`src/rtl/btn_cmd_decoder.sv`:
```
// btn_cmd_decoder
// Turns one raw active-low pushbutton into debounced level plus single-cycle
// command pulses: short press, long press and auto-repeat while held.
//
//   state    | meaning
//   ---------+-------------------------------------------------------------
//   ST_IDLE  | button released, waiting for the debounced level to rise
//   ST_DOWN  | press accepted, hold_cnt timing the press against LONG_CYCLES
//   ST_HELD  | long press recognised, rep_cnt pacing the auto-repeat ticks
//
// Every output is a flop; the synchroniser and debounce stages sit between the
// pin and any decision, so there is no combinational input-to-output path.

module btn_cmd_decoder #(
    parameter int unsigned DEBOUNCE_CYCLES = 2000000,
    parameter int unsigned LONG_CYCLES     = 50000000,
    parameter int unsigned REPEAT_CYCLES   = 12500000
) (
    input  logic clk,
    input  logic rst_n,
    input  logic btn_n,
    input  logic repeat_en,
    output logic pressed,
    output logic short_press,
    output logic long_press,
    output logic repeat_pulse,
    output logic hold_active
);

    localparam int unsigned CNT_W = 26;

    // Terminal counts; each counter is compared against its last value and
    // cleared there, so none of them can ever wrap.
    localparam logic [CNT_W-1:0] DEB_LAST  = CNT_W'(DEBOUNCE_CYCLES - 1);
    localparam logic [CNT_W-1:0] LONG_LAST = CNT_W'(LONG_CYCLES - 1);
    localparam logic [CNT_W-1:0] REP_LAST  = CNT_W'(REPEAT_CYCLES - 1);
    localparam logic [CNT_W-1:0] CNT_ONE   = CNT_W'(1);

    typedef enum logic [1:0] {
        ST_IDLE = 2'd0,
        ST_DOWN = 2'd1,
        ST_HELD = 2'd2
    } state_t;

    // ------------------------------------------------------------------
    // Synchroniser: btn_n is asynchronous to clk. Both flops reset to the
    // released level so a key held through reset looks like a new press.
    // ------------------------------------------------------------------
    logic [1:0] sync_q;
    logic       btn_s;

    // Two-flop synchroniser on the raw pin.
    always_ff @(posedge clk or negedge rst_n) begin
        if (!rst_n) begin
            sync_q <= 2'b11;
        end else begin
            sync_q <= {sync_q[0], btn_n};
        end
    end

    assign btn_s = ~sync_q[1];

    // ------------------------------------------------------------------
    // Debounce: pressed follows btn_s only after DEBOUNCE_CYCLES
    // consecutive cycles of disagreement; any agreeing cycle restarts it.
    // ------------------------------------------------------------------
    logic [CNT_W-1:0] deb_cnt;
    logic [CNT_W-1:0] deb_cnt_nxt;
    logic             pressed_nxt;

    // Next debounce count and debounced level.
    always_comb begin
        deb_cnt_nxt = '0;
        pressed_nxt = pressed;
        if (btn_s != pressed) begin
            if (deb_cnt == DEB_LAST) begin
                pressed_nxt = btn_s;
            end else begin
                deb_cnt_nxt = deb_cnt + CNT_ONE;
            end
        end
    end

    // Debounce registers.
    always_ff @(posedge clk or negedge rst_n) begin
        if (!rst_n) begin
            deb_cnt <= '0;
            pressed <= 1'b0;
        end else begin
            deb_cnt <= deb_cnt_nxt;
            pressed <= pressed_nxt;
        end
    end

    // ------------------------------------------------------------------
    // Command FSM.
    // IDLE leaves on the same edge that pressed rises (it looks at
    // pressed_nxt), so DOWN starts with hold_cnt=0 in the first cycle that
    // pressed reads 1 and long_press lands exactly LONG_CYCLES later.
    // Releases are seen through the registered pressed, which puts
    // short_press and the fall of hold_active one cycle after pressed falls.
    // ------------------------------------------------------------------
    state_t           state;
    state_t           state_nxt;
    logic [CNT_W-1:0] hold_cnt;
    logic [CNT_W-1:0] hold_cnt_nxt;
    logic [CNT_W-1:0] rep_cnt;
    logic [CNT_W-1:0] rep_cnt_nxt;
    logic             short_nxt;
    logic             long_nxt;
    logic             repeat_nxt;
    logic             hold_nxt;

    // Next state, counters and command pulses.
    always_comb begin
        state_nxt    = state;
        hold_cnt_nxt = hold_cnt;
        rep_cnt_nxt  = rep_cnt;
        short_nxt    = 1'b0;
        long_nxt     = 1'b0;
        repeat_nxt   = 1'b0;

        unique case (state)
            ST_IDLE: begin
                hold_cnt_nxt = '0;
                rep_cnt_nxt  = '0;
                if (pressed_nxt) begin
                    state_nxt = ST_DOWN;
                end
            end

            ST_DOWN: begin
                // Reaching the long threshold beats a release in the same
                // cycle: the press still counts as long, but with the key
                // already up there is nothing to hold, so back to IDLE.
                if (hold_cnt == LONG_LAST) begin
                    long_nxt     = 1'b1;
                    hold_cnt_nxt = '0;
                    rep_cnt_nxt  = '0;
                    state_nxt    = pressed ? ST_HELD : ST_IDLE;
                end else if (!pressed) begin
                    short_nxt    = 1'b1;
                    hold_cnt_nxt = '0;
                    state_nxt    = ST_IDLE;
                end else begin
                    hold_cnt_nxt = hold_cnt + CNT_ONE;
                end
            end

            ST_HELD: begin
                // Once the key is up no further repeat tick is issued, even
                // if the repeat period happens to expire in the same cycle.
                if (!pressed) begin
                    rep_cnt_nxt = '0;
                    state_nxt   = ST_IDLE;
                end else if (rep_cnt == REP_LAST) begin
                    rep_cnt_nxt = '0;
                    repeat_nxt  = repeat_en;
                end else begin
                    rep_cnt_nxt = rep_cnt + CNT_ONE;
                end
            end

            default: begin
                hold_cnt_nxt = '0;
                rep_cnt_nxt  = '0;
                state_nxt    = ST_IDLE;
            end
        endcase

        hold_nxt = (state_nxt == ST_HELD);
    end

    // FSM state and counter registers.
    always_ff @(posedge clk or negedge rst_n) begin
        if (!rst_n) begin
            state    <= ST_IDLE;
            hold_cnt <= '0;
            rep_cnt  <= '0;
        end else begin
            state    <= state_nxt;
            hold_cnt <= hold_cnt_nxt;
            rep_cnt  <= rep_cnt_nxt;
        end
    end

    // Registered command outputs; each is decided by a distinct FSM branch,
    // so at most one pulse is high in any cycle.
    always_ff @(posedge clk or negedge rst_n) begin
        if (!rst_n) begin
            short_press  <= 1'b0;
            long_press   <= 1'b0;
            repeat_pulse <= 1'b0;
            hold_active  <= 1'b0;
        end else begin
            short_press  <= short_nxt;
            long_press   <= long_nxt;
            repeat_pulse <= repeat_nxt;
            hold_active  <= hold_nxt;
        end
    end

endmodule

```
`config.mk`:
```
export PLATFORM = asap7
export DESIGN_NAME = btn_cmd_decoder
export DESIGN_NICKNAME = d
export VERILOG_FILES = /design/src/rtl/btn_cmd_decoder.sv
export SDC_FILE = /design/constraint.sdc
export NUM_CORES = 1
export LEC_CHECK = 0
export ABC_AREA = 1
export BUFFER_PORTS_ARGS = -buffer_cell BUFx2_ASAP7_75t_R
export CAP_MARGIN = 20
export CORE_ASPECT_RATIO = 0.9
export CORE_MARGIN = 0.5
export CORE_UTILIZATION = 44
export CORNER = TC
export DETAILED_ROUTE_END_ITERATION = 6
export SYNTH_ARGS = -nofsm -noshare
export SYNTH_HDL_FRONTEND = slang
export SYNTH_SLANG_ARGS = --single-unit
```
`constraint.sdc`:
```
# times in ps, capacitances in fF
create_clock -name clk -period 554 [get_ports clk]
set_clock_uncertainty 5 [all_clocks]
set_input_delay 27.7 -clock clk [delete_from_list [all_inputs] [get_ports clk]]
set_output_delay 27.7 -clock clk [all_outputs]
set_load 1 [all_outputs]
```
; ---- Word level (Yosys, flattened, before mapping)
; Cells that the tools add are included.
[classes]
addsub = 3
n_reduce_logical = 1
n_bitwise = 1
n_mux = 24
eq_ne = 8
[ops]
columns = op, n
row1 = 26-bit two-way mux, 7
row2 = 26-bit case mux with 2 select lines, 2
row3 = "26-bit by 1-bit adder with 26-bit output, second input constant", 3
row4 = "26-bit by 21-bit == test with 1-bit output, second input constant", 1
row5 = "26-bit by 24-bit == test with 1-bit output, second input constant", 1
row6 = "26-bit == test, second input constant", 1
row7 = 1-bit two-way mux, 10
row8 = 2-bit two-way mux, 4
row9 = 2-bit case mux with 3 select lines, 1
row10 = "2-bit == test, second input constant", 2
row11 = "2-bit by 1-bit == test with 1-bit output, second input constant", 1
row12 = 2-bit zero test, 1
row13 = "2-bit != test, second input constant", 1
row14 = 1-bit != test, 1
row15 = 1-bit inverter, 1
[word_totals]
word_cells = 47
inputBits = 4
regBits = 87

; ---- Logic depth before layout (Yosys ltp)
; Gate-level depths: netlist (run 1).
[logic_depth]
word_depth = 6
ltp_mapped = 10
depth_no_buf = 10

; ---- Worst setup path before layout (run 1)
; No wires, ideal clock.
[synth_path]
kind = register -> register
startpoint = register rep_cnt[0]
endpoint = register rep_cnt[14]
path_stages_with_launch = 9
setup_ps = 27.8
setup_slack_ps = 274.4
t_arrival_ps = 246.7
cell_sequence = DFFASRHQNx1 -> NOR2x2 -> NAND2x2 -> INVx1 -> AND3x1 -> AOI21x1 -> INVx4 -> BUFx12f -> OAI22x1
[synth_via]
elab_chain_cells = 4
word_cells_on_any_way = 5
[synth_lines]
columns = item, line_no
row1 = start: declaration, 107  ; logic [CNT_W-1:0] rep_cnt;
row2 = start signal: assignment, 183  ; rep_cnt <= rep_cnt_nxt;
row3 = 26-bit by 1-bit adder with 26-bit output / 26-bit by 24-bit == test with 1-bit output (equally long branches), "160, 156"
row4 = 26-bit two-way mux (*), 156  ; end else if (rep_cnt == REP_LAST) begin
row5 = 26-bit two-way mux (*), 153  ; if (!pressed) begin
row6 = 26-bit case mux with 2 select lines (*), 123  ; unique case (state)
; Mark *: on every way between the ends. The rest lies on a longest branch, timed or not.
; A chain may end at the register's enable or synchronous reset.

; ---- Worst setup path in the final report (run 1)
[layout_path]
startpoint = register hold_cnt[1]
endpoint = register hold_cnt[25]
[layout_via]
elab_chain_cells = 4
word_cells_on_any_way = 5
[layout_lines]
columns = item, line_no
row1 = start: declaration, 105  ; logic [CNT_W-1:0] hold_cnt;
row2 = start signal: assignment, 182  ; hold_cnt <= hold_cnt_nxt;
row3 = 26-bit by 1-bit adder with 26-bit output, 146  ; hold_cnt_nxt = hold_cnt + CNT_ONE;
row4 = 26-bit two-way mux, 141  ; end else if (!pressed) begin
row5 = 26-bit two-way mux (*), 136  ; if (hold_cnt == LONG_LAST) begin
row6 = 26-bit case mux with 2 select lines (*), 123
; Marked as above.

==> results of run 1 <==
-- per-stage QoR --
stage	utilization [%]	power [uW]	worst slack, ps	hold slack, ps	instance area [um^2]
finish	49.09	221.7	209.1	-0.9614	92.76
global route	49.09	230.8	192.7	0.9375	92.76
CTS	49.05	224.0	210.0	0.3140	92.69
detailed placement	48.02	116.7	207.5	28.30	90.75
global placement	48.02	116.6	214.9	28.34	90.75
floorplan	-	112.1	274.4	-3.968	88.91
-- repair_timing --
action / CTS / global route
hold buffers: 5 / 1
hold endpoints to repair: 61 / 1
endpoints found under the setup margin: 0 / 0
-- area by class of cell --
cell class / count / area [um^2]
well taps: 96 / 2.799
multi-input cells: 420 / 46.29
flip-flops and latches: 86 / 32.60
clock buffers: 11 / 1.166
inverters: 97 / 4.607
fillers: 991 / 96.20
clock inverters: 5 / 0.4082
tie cells: 86 / 3.762
repair buffers: 15 / 1.123
-- state kept, by name, indices dropped and copies added, names as in the netlist --
signal        count
long_press        1
state             1
hold_cnt         26
sync_q            2
rep_cnt          26
deb_cnt          26
repeat_pulse      1
short_press       1
pressed           1
hold_active       1
-- final timing paths --
kind	to	slack (ps)	cells past startpoint
min in group clk	repeat_pulse$_DFF_PN0_	6	4
hold / removal	deb_cnt[13]$_DFF_PN0_	-1	2
hold reg to reg	sync_q[1]$_DFF_PN1_	42	1
max in group asynchronous	rep_cnt[2]$_DFFE_PN0P_	411	3
setup reg to reg	hold_cnt[25]$_DFFE_PN0N_	209	8
setup / recovery	hold_cnt[25]$_DFFE_PN0N_	209	8
-- logic make-up after synthesis --
group / after synthesis
XOR/XNOR: 20
buffers and inverters: 109
flip-flops: 86
other: 1
AND/OR/NAND/NOR: 324
AO/OA/AOI/OAI: 76
-- layer usage --
layer  track usage [%]  vias up  part of all wire (%)
M1                   -     2073                     -
M2               19.31     3033                    43
M3               16.98      140                    52
M4               2.197       18                   3.8
M5               1.398        0                   1.1
M6                   0        0                     0
M7                   0        -                     0
-- placed cells by master, fill, tap and decap left out, drive strengths merged --
master,synthesis,routed
INV,97,102
NAND2,98,98
DFFASRHQN,86,86
TIEHI,1,86
NOR2,83,83
AND3,62,62
OAI21,28,28
BUF,12,26
AND2,24,24
NAND3,20,20
AND4,18,18
AOI21,16,16
OAI22,14,14
XOR2,14,14
OR3,12,12
AO21,11,11
XNOR2,6,6
OA21,6,6
OR2,3,3
NOR3,3,3
OR4,1,1
AO32,1,1
-- synth_stat cells --
master | n | area share, %
OR4x1 | 1 | 0.12
AND4x1 | 17 | 2.0
BUFx2 | 3 | 0.26
NAND2x2 | 12 | 2.1
NAND3x1 | 17 | 3.2
NAND3x2 | 3 | 1.0
OAI21x1 | 28 | 3.8
NOR3x2 | 1 | 0.34
INVx4 | 2 | 0.21
NOR3x1 | 2 | 0.38
AND3x4 | 16 | 3.8
AND4x2 | 1 | 0.14
INVx8 | 1 | 0.17
INVx1 | 86 | 4.4
AND3x1 | 45 | 4.6
XOR2x1 | 2 | 0.41
NOR2x1 | 70 | 7.2
OAI22x1 | 14 | 2.4
AO21x1 | 10 | 1.0
AO21x2 | 1 | 0.12
INVx3 | 4 | 0.34
DFFASRHQNx1 | 86 | 38
BUFx12f | 3 | 0.92
AND3x2 | 1 | 0.12
OR2x2 | 3 | 0.31
XNOR2x2 | 6 | 1.1
OA21x2 | 6 | 0.72
XOR2x2 | 12 | 2.3
AND2x2 | 24 | 2.5
NAND2x1 | 86 | 8.8
NOR2x2 | 13 | 2.2
AOI21x1 | 16 | 2.2
AO32x1 | 1 | 0.14
INVx2 | 4 | 0.27
BUFx6f | 2 | 0.34
BUFx3 | 4 | 0.41
OR3x1 | 12 | 1.2
TIEHIx1 | 1 | 0.051
-- power breakdown --
group / total, uW / internal, uW / switching (uW)
Sequential: 101 / 100 / 0.659
Combinational: 13.0 / 2.49 / 10.5
Clock: 108 / 41.2 / 66.5
==> run summary, run 1 <==
# DRC -> 0
Max Cap Viol -> 0
Setup TNS -> 0 ps
Library cells used by synthesis -> 38
Critical path fanouts, max -> 22
Final nets -> 719
CP cell instances -> NOR2x2 -> NAND2x2 -> NOR2x2 -> NAND3x2 -> OAI21x1 -> NAND2x2 -> INVx1 -> AOI21x1
#FFs+latches synth -> 86
Max-slew violation count -> 0
H-tree levels -> 3
Crit path launch -> hold_cnt[1]$_DFFE_PN0N_
Leakage -> 0.06242 uW
Crit. End Element -> flop
Root Driver -> BUFx4
Fmax -> 2900 MHz
Avg Cell Area, Syn -> 0.1383 um^2
HP Class -> in -> async
Final HPWL from detailed placement -> 1051 um
I/O Pins -> 9
CTS tree -> done
Netlist Area Pre-Place -> 85.19 um^2
Die ar. -> 222.5 um^2
GRT Residual Overflow -> 0
Post-CTS Setup Bufs -> 0
Relative slew slack -> 35.69%
XOR/XNOR Fraction of Synth Area -> 3.799%
DRT Pass-1 Iters -> 3
Peak VDD IR -> 1.094 mV
Global-route wire length before repair -> 2343 um
Final setup fails -> 0
Startpoint types -> flop
TritonCTS Buffers -> 9
M4 wire length -> 54 um
Share of cells above drive strength 1 -> 19.58%
Vias -> 5264
Dominant delay contributor by cell family on the critical path -> simple AND/OR/NAND/NOR gates
CTS sink cnt -> 86
Largest net degree at the start of global routing -> 63
Placer congestion estimate -> 0.5642
Buf/Inv on CP -> 1
I/O Buffers -> 8
Drt via density -> 6.451
Power Density -> 2390 nW/um^2
Failing checks -> negative hold slack
Fin crit period -> 344.9 ps
Cells after Synth -> 616
Area growth, synth to finish -> 8.882%
1st-iter DRT viols -> 98
Antenna Nets Post-Route -> 0
Final std cells w/o fill -> 816
Row Count -> 48
Post-synthesis sequential area ratio -> 38.27%
# diodes -> 0
Worst endpoint data arrival time -> 386 ps
WP data required -> 596 ps
Die Ht -> 14.20 um
DR WL M3 -> 730 um
WL M2 -> 607 um
RSZ-0062 raised after global routing -> no
Final period util -> 62.25%
Final hold vios -> 2
Worst-case clock buffer depth -> 2
Post-Route WL -> 1407 um
Starting density of the core -> 45.08%
Simple-Gate Fraction of Synth Area -> 40.12%
PostCTS Resize Cnt -> 0
R2R Path Start -> hold_cnt[1]$_DFFE_PN0N_
Crit Path Category -> reg -> reg
Worst-margin pin slew -> 205.8 ps
Clk slew on worst S/H paths -> 28 ps
Critical-path top delay cell -> DFFASRHQNx1
Post-synthesis adder-cell area fraction -> 0%
Post-synthesis compound-gate area fraction -> 10.42%
Final hold slack -> -0.9614 ps
Crit path largest cell delay -> 76 ps
YS warnings -> 1
Placed Cells incl. Taps -> 794
Status -> complete, but fails checks
Worst skew pair latency -> 67 ps
Total GRT Usage -> 8.207%
Vias in the first global route -> 5021
Core Area -> 189.0 um^2
Avg WL per Cell -> 1.724 um
Die W -> 15.67 um
Largest family of logic cells by synthesized area -> simple AND/OR/NAND/NOR gates
No activity file was read; power rests on OpenSTA's default activity.
==> run 2: changes to the inputs <==
Clock period 554 ps to 320 ps, I/O delays scaled along.
==> run 2 against run 1 <==
  * The flow now finishes without violations
  * Largest power group unchanged
  * Worst hold slack better by 6.7 ps
  * Die area is the same
  * Combinational power up 88%
  * Count of clock-buffer cells in the layout is 3 higher
  * First-iteration DRC count is 22% higher
  * Clock power rose by 89%
==> run summary, run 2 (synthesis results as in run 1) <==
Status -> finished clean (was complete, but fails checks)
DR WL M3 -> 737 um (was 730 um)
Peak VDD IR -> 2.628 mV (was 1.094 mV)
Starting density of the core -> 45.08% (unchanged)
CTS tree -> done (unchanged)
Switching power -> 128.6 uW (was 77.68 uW)
Share of cells above drive strength 1 -> 21.44% (was 19.58%)
Internal power -> 275.2 uW (was 143.9 uW)
Die ar. -> 222.5 um^2 (unchanged)
Largest net degree at the start of global routing -> 42 (was 63)
Final hold vios -> 0 (was 2)
Crit. End Element -> flop (unchanged)
Vias -> 5324 (was 5264)
DRT Pass-1 Iters -> 3 (unchanged)
Crit path largest cell delay -> 76 ps (about the same)
FF-to-FF setup slack -> 19 ps (was 209 ps)
CTS sink cnt -> 86 (unchanged)
Global-route wire length before repair -> 2462 um (was 2343 um)
Net Sw Frac -> 31.83% (was 35.04%)
I/O Pins -> 9 (unchanged)
M4 wire length -> 66 um (was 54 um)
Clk slew on worst S/H paths -> 26 ps (was 28 ps)
Total GRT Usage -> 8.625% (was 8.207%)
Fmax -> 3322 MHz (was 2900 MHz)
# diodes -> 0 (unchanged)
Leakage -> 0.06569 uW (was 0.06242 uW)
Power Density -> 4273 nW/um^2 (was 2390 nW/um^2)
HP Class -> in -> async (unchanged)
Placer congestion estimate -> 0.5829 (was 0.5642)
Avg WL per Cell -> 1.749 um (was 1.724 um)
# DRC -> 0 (unchanged)
Die W -> 15.67 um (unchanged)
Final HPWL from detailed placement -> 1085 um (was 1051 um)
Row Count -> 48 (unchanged)
Crit Path Category -> reg -> reg (unchanged)
Vias in the first global route -> 5138 (was 5021)
Buf/Inv on CP -> 1 (unchanged)
Sequential share of power -> 43.3% (was 45.5%)
Reg area -> 32.60 um^2 (unchanged)
Die Ht -> 14.20 um (unchanged)
RSZ-0062 raised after global routing -> no (unchanged)
Dominant delay contributor by cell family on the critical path -> simple AND/OR/NAND/NOR gates (unchanged)
Post-CTS Setup Bufs -> 0 (unchanged)
Final hold slack -> 5.770 ps (was -0.9614 ps)
Area growth, synth to finish -> 10.94% (was 8.882%)
1st-iter DRT viols -> 120 (was 98)
Worst-margin pin slew -> 190.8 ps (was 205.8 ps)
Most frequent cells in the layout -> INVx1, NAND2x1, DFFASRHQNx1, TIEHIx1, NOR2x1 (unchanged)
Worst endpoint data arrival time -> 342 ps (was 386 ps)
Root Driver -> BUFx4 (unchanged)
Worst-case clock buffer depth -> 2 (unchanged)
Worst skew pair latency -> 65 ps (was 67 ps)
H-tree levels -> 3 (unchanged)
WP data required -> 361 ps (was 596 ps)
Crit path launch -> hold_cnt[1]$_DFFE_PN0N_ (unchanged)
Post-Route WL -> 1457 um (was 1407 um)
CP cell instances -> NOR2x2 -> NAND2x2 -> NOR2x2 -> NAND3x2 -> OA21x2 -> INVx3 -> OAI22x1 (was NOR2x2 -> NAND2x2 -> NOR2x2 -> NAND3x2 -> OAI21x1 -> NAND2x2 -> INVx1 -> AOI21x1)
Core Area -> 189.0 um^2 (unchanged)
Critical path fanouts, max -> 15 (was 22)
TritonCTS Buffers -> 9 (unchanged)
Drt via density -> 6.391 (was 6.451)
Fin crit period -> 301.0 ps (was 344.9 ps)
Top cell by count, worst path -> NOR2x2
Final setup fails -> 0 (unchanged)
Relative slew slack -> 40.39% (was 35.69%)
Setup TNS -> 0 ps (unchanged)
R2R Path Start -> hold_cnt[1]$_DFFE_PN0N_ (unchanged)
Max-slew violation count -> 0 (unchanged)
Critical-path top delay cell -> DFFASRHQNx1 (unchanged)
# fillers -> 1039 (was 991)
GRT Residual Overflow -> 0 (unchanged)
Combinational group share of total power -> 6.1% (was 5.9%)
Largest regs -> deb_cnt x26, hold_cnt x26, rep_cnt x26 (unchanged)
Max Cap Viol -> 0 (unchanged)
WL M2 -> 634 um (was 607 um)
I/O Buffers -> 8 (unchanged)
Startpoint types -> flop (unchanged)
Clock power frac -> 50.6% (was 48.6%)
Final period util -> 94.06% (was 62.25%)
Multi-input gate area -> 46.29 um^2 (unchanged)
Antenna Nets Post-Route -> 0 (unchanged)
Final nets -> 736 (was 719)
## run 2: cell count changes in the layout (fill, tap and decap cells not counted)
cell | before | now
BUFx10 | 0 | 2
BUFx2 | 14 | 20
BUFx3 | 2 | 12
BUFx6f | 0 | 2
INVx4 | 5 | 2
## run 2: metrics by stage
stage	std cells	power (uW)	setup WS [ps]	util, %	cell area, um^2
finish	833	403.9	19.01	50.02	94.51
global route	833	420.2	7.907	50.02	94.51
CTS	833	409.6	20.36	50.02	94.51
detailed placement	806	203.0	24.19	48.64	91.91
global placement	806	202.8	28.01	48.64	91.91
floorplan	701	194.0	40.44	-	88.91
## run 2: cell type report
type,count,area share [%]
flip-flops and latches,86,34.50
tie cells,86,3.980
multi-input cells,420,48.98
well taps,96,2.962
clock buffers,14,1.743
inverters,97,4.875
repair buffers,32,2.808
clock inverters,2,0.1543
## run 2: layer usage
metal / share of wire, % / up-vias / global-route usage, %
M6: 0 / 0 / 0
M4: 4.5 / 18 / 1.808
M5: 1.2 / 0 / 1.776
M2: 44 / 3052 / 21.05
M1: - / 2107 / -
M7: 0 / - / 0
M3: 51 / 147 / 17.37
## run 2: worst reg2reg max path, stage delays in order (launching register included)
cell and delay [ps]:
DFFASRHQNx1 76, NOR2x2 27, NAND2x2 19, NOR2x2 20, NAND3x2 21, OA21x2 43
INVx3 38, OAI22x1 33
## run 2: timing repair
action	in CTS	in global routing
gates resized for setup	0	0
hold buffers	11	0
hold endpoints to repair	45	0
## run 2: worst paths after layout
path | endpoint | cells past startpoint
setup / recovery | rep_cnt[15]$_DFFE_PN0P_ | 7
hold / removal | sync_q[0]$_DFF_PN1_ | 5
setup reg to reg | rep_cnt[15]$_DFFE_PN0P_ | 7
hold reg to reg | sync_q[1]$_DFF_PN1_ | 1
max in group asynchronous | rep_cnt[17]$_DFFE_PN0P_ | 5
min in group clk | sync_q[0]$_DFF_PN1_ | 5
## run 2: power by group through the flow
stage	clock network, uW	registers [uW]	logic, uW
after CTS	210	175	24.6
after detailed placement	0	181	22.1
after floorplan	0	181	13.2
after global routing	219	175	26.7
after global placement	0	181	22.0
final	204	175	24.5
==> run 3: changes to the inputs <==
Settings changed: PLACE_DENSITY_LB_ADDON set to 0.08.
==> run 3 against run 2 <==
  * Sequential power hardly changed
  * Sequential share of layout area is 0.064 points lower
  * Critical path depth is 1 higher
  * Design area is 0.19% higher
  * Sequential cell count stayed put
  * Worst setup slack better by 2.1 ps
  * Wire length is 1.6% higher
  * First-iteration DRC count is 49% lower
  * Largest cell class unchanged
==> run summary, run 3 (synthesis results as in run 1) <==
Status -> finished clean (unchanged)
WP data required -> 363 ps (was 361 ps)
Clk slew on worst S/H paths -> 26 ps (about the same)
Crit. End Element -> flop (unchanged)
Fmax -> 3345 MHz (was 3322 MHz)
Startpoint types -> flop (unchanged)
Die W -> 15.67 um (unchanged)
Final setup fails -> 0 (unchanged)
Largest net degree at the start of global routing -> 39 (was 42)
Antenna Nets Post-Route -> 0 (unchanged)
Crit path largest cell delay -> 76 ps (about the same)
Avg WL per Cell -> 1.777 um (was 1.749 um)
Vias -> 5387 (was 5324)
Area growth, synth to finish -> 11.14% (was 10.94%)
Final hold vios -> 0 (unchanged)
Crit Path Category -> reg -> reg (unchanged)
# diodes -> 0 (unchanged)
I/O Buffers -> 8 (unchanged)
Final nets -> 736 (unchanged)
Placer congestion estimate -> 0.5771 (was 0.5829)
Worst skew pair latency -> 65 ps (about the same)
Placed Cells incl. Taps -> 806 (unchanged)
CP cell instances -> NOR2x2 -> NAND2x2 -> NOR2x2 -> NAND3x2 -> OAI21x1 -> NAND2x2 -> BUFx3 -> AND3x4 (was NOR2x2 -> NAND2x2 -> NOR2x2 -> NAND3x2 -> OA21x2 -> INVx3 -> OAI22x1)
FF-to-FF setup slack -> 21 ps (was 19 ps)
GRT Residual Overflow -> 0 (unchanged)
I/O Pins -> 9 (unchanged)
Peak VDD IR -> 2.222 mV (was 2.628 mV)
H-tree levels -> 3 (unchanged)
Share of cells above drive strength 1 -> 21.44% (unchanged)
Row Count -> 48 (unchanged)
Worst endpoint data arrival time -> 342 ps (about the same)
Total GRT Usage -> 8.744% (was 8.625%)
Setup TNS -> 0 ps (unchanged)
Root Driver -> BUFx4 (unchanged)
Die Ht -> 14.20 um (unchanged)
Final core utilization -> 50.11% (was 50.02%)
Fin crit period -> 298.9 ps (was 301.0 ps)
Final period util -> 93.41% (was 94.06%)
PostCTS Resize Cnt -> 0 (unchanged)
Core Area -> 189.0 um^2 (unchanged)
Global-route wire length before repair -> 2461 um (was 2462 um)
Max-slew violation count -> 0 (unchanged)
Post-Route WL -> 1480 um (was 1457 um)
Post-CTS Setup Bufs -> 0 (unchanged)
RSZ-0062 raised after global routing -> no (unchanged)
Power Density -> 4464 nW/um^2 (was 4273 nW/um^2)
Final HPWL from detailed placement -> 1104 um (was 1085 um)
R2R Path Start -> hold_cnt[1]$_DFFE_PN0N_ (unchanged)
DRT Pass-1 Iters -> 3 (unchanged)
Crit path launch -> hold_cnt[1]$_DFFE_PN0N_ (unchanged)
TritonCTS Buffers -> 9 (unchanged)
Max Cap Viol -> 0 (unchanged)
Starting density of the core -> 45.08% (unchanged)
CTS sink cnt -> 86 (unchanged)
Leakage -> 0.06589 uW (was 0.06569 uW)
1st-iter DRT viols -> 61 (was 120)
R2R Path End -> hold_cnt[12]$_DFFE_PN0N_ (was rep_cnt[15]$_DFFE_PN0P_)
Drt via density -> 6.467 (was 6.391)
Vias in the first global route -> 5045 (was 5138)
Final hold slack -> 3.659 ps (was 5.770 ps)
Critical-path top delay cell -> DFFASRHQNx1 (unchanged)
Critical path fanouts, max -> 11 (was 15)
Final std cells w/o fill -> 833 (unchanged)
CTS tree -> done (unchanged)
Crit path to -> hold_cnt[12]$_DFFE_PN0N_ (was rep_cnt[15]$_DFFE_PN0P_)
R2R depth -> 8 (was 7)
HP Class -> in -> async (unchanged)
Worst-case clock buffer depth -> 2 (unchanged)
# DRC -> 0 (unchanged)
Relative slew slack -> 42.92% (was 40.39%)
Most frequent cells in the layout -> INVx1, NAND2x1, DFFASRHQNx1, TIEHIx1, NOR2x1 (unchanged)
Worst-margin pin slew -> 182.6 ps (was 190.8 ps)
Die ar. -> 222.5 um^2 (unchanged)
Largest regs -> deb_cnt x26, hold_cnt x26, rep_cnt x26 (unchanged)
run 3: final cells by class:
class                   instances  area, um^2
repair buffers                 32       2.595
inverters                      97       4.607
clock buffers                  15       1.954
flip-flops and latches         86       32.60
tie cells                      86       3.762
multi-input cells             420       46.29
fillers                      1043       94.27
well taps                      96       2.799
clock inverters                 1     0.07290
run 3: critical path: cells and delay by family (launching register included):
family / cells / cell delay (ps)
buf+inv: 1 / 36
simple gates: 6 / 139
compound gates: 1 / 22
flops: 1 / 76
run 3: report_power, final:
group / internal, uW / leakage, uW / switching (uW) / total [uW]
combinational: 5.73 / 0.0511 / 19.0 / 24.7
sequential: 174 / 0.0122 / 1.18 / 175
clock: 115 / 0.00262 / 108 / 223
total: 294 / 0.0659 / 128 / 423
run 3: worst min-delay path by stage:
| stage | startpoint | slack (ps) | depth (start not counted) | endpoint |
|---|---|---|---|---|
| after floorplan | rst_n | -16 | 0 | sync_q[0]$_DFF_PN1_ |
| after global placement | btn_n | 16 | 1 | sync_q[0]$_DFF_PN1_ |
| after detailed placement | btn_n | 17 | 1 | sync_q[0]$_DFF_PN1_ |
| after CTS | rst_n | 6 | 5 | deb_cnt[13]$_DFF_PN0_ |
| after global routing | rst_n | 4 | 5 | deb_cnt[13]$_DFF_PN0_ |
| final | rst_n | 4 | 5 | deb_cnt[13]$_DFF_PN0_ |
run 3: timing repair:
| item | CTS | global route |
|---|---|---|
| endpoints found under the hold margin | 42 | 0 |
| hold buffers | 11 | 0 |
| setup endpoints to repair | 0 | 0 |
run 3: stage by stage:
stage	instance area (um^2)	power (uW)	worst slack, ps
after global placement	91.85	203.0	28.70
after detailed placement	91.85	203.2	24.85
final	94.68	422.7	21.09
after global routing	94.68	440.1	6.710
after CTS	94.68	427.5	19.29
after floorplan	88.91	194.0	40.44
run 3: metal layers:
metal  GRT usage, %  routed length, um  up-vias
M1                -                  -     2108
M2            21.30                646     3091
M3            17.74                745      170
M4            1.754                 69       18
M5            1.776                 18        0
M6                0                  0        0
M7                0                  0        -
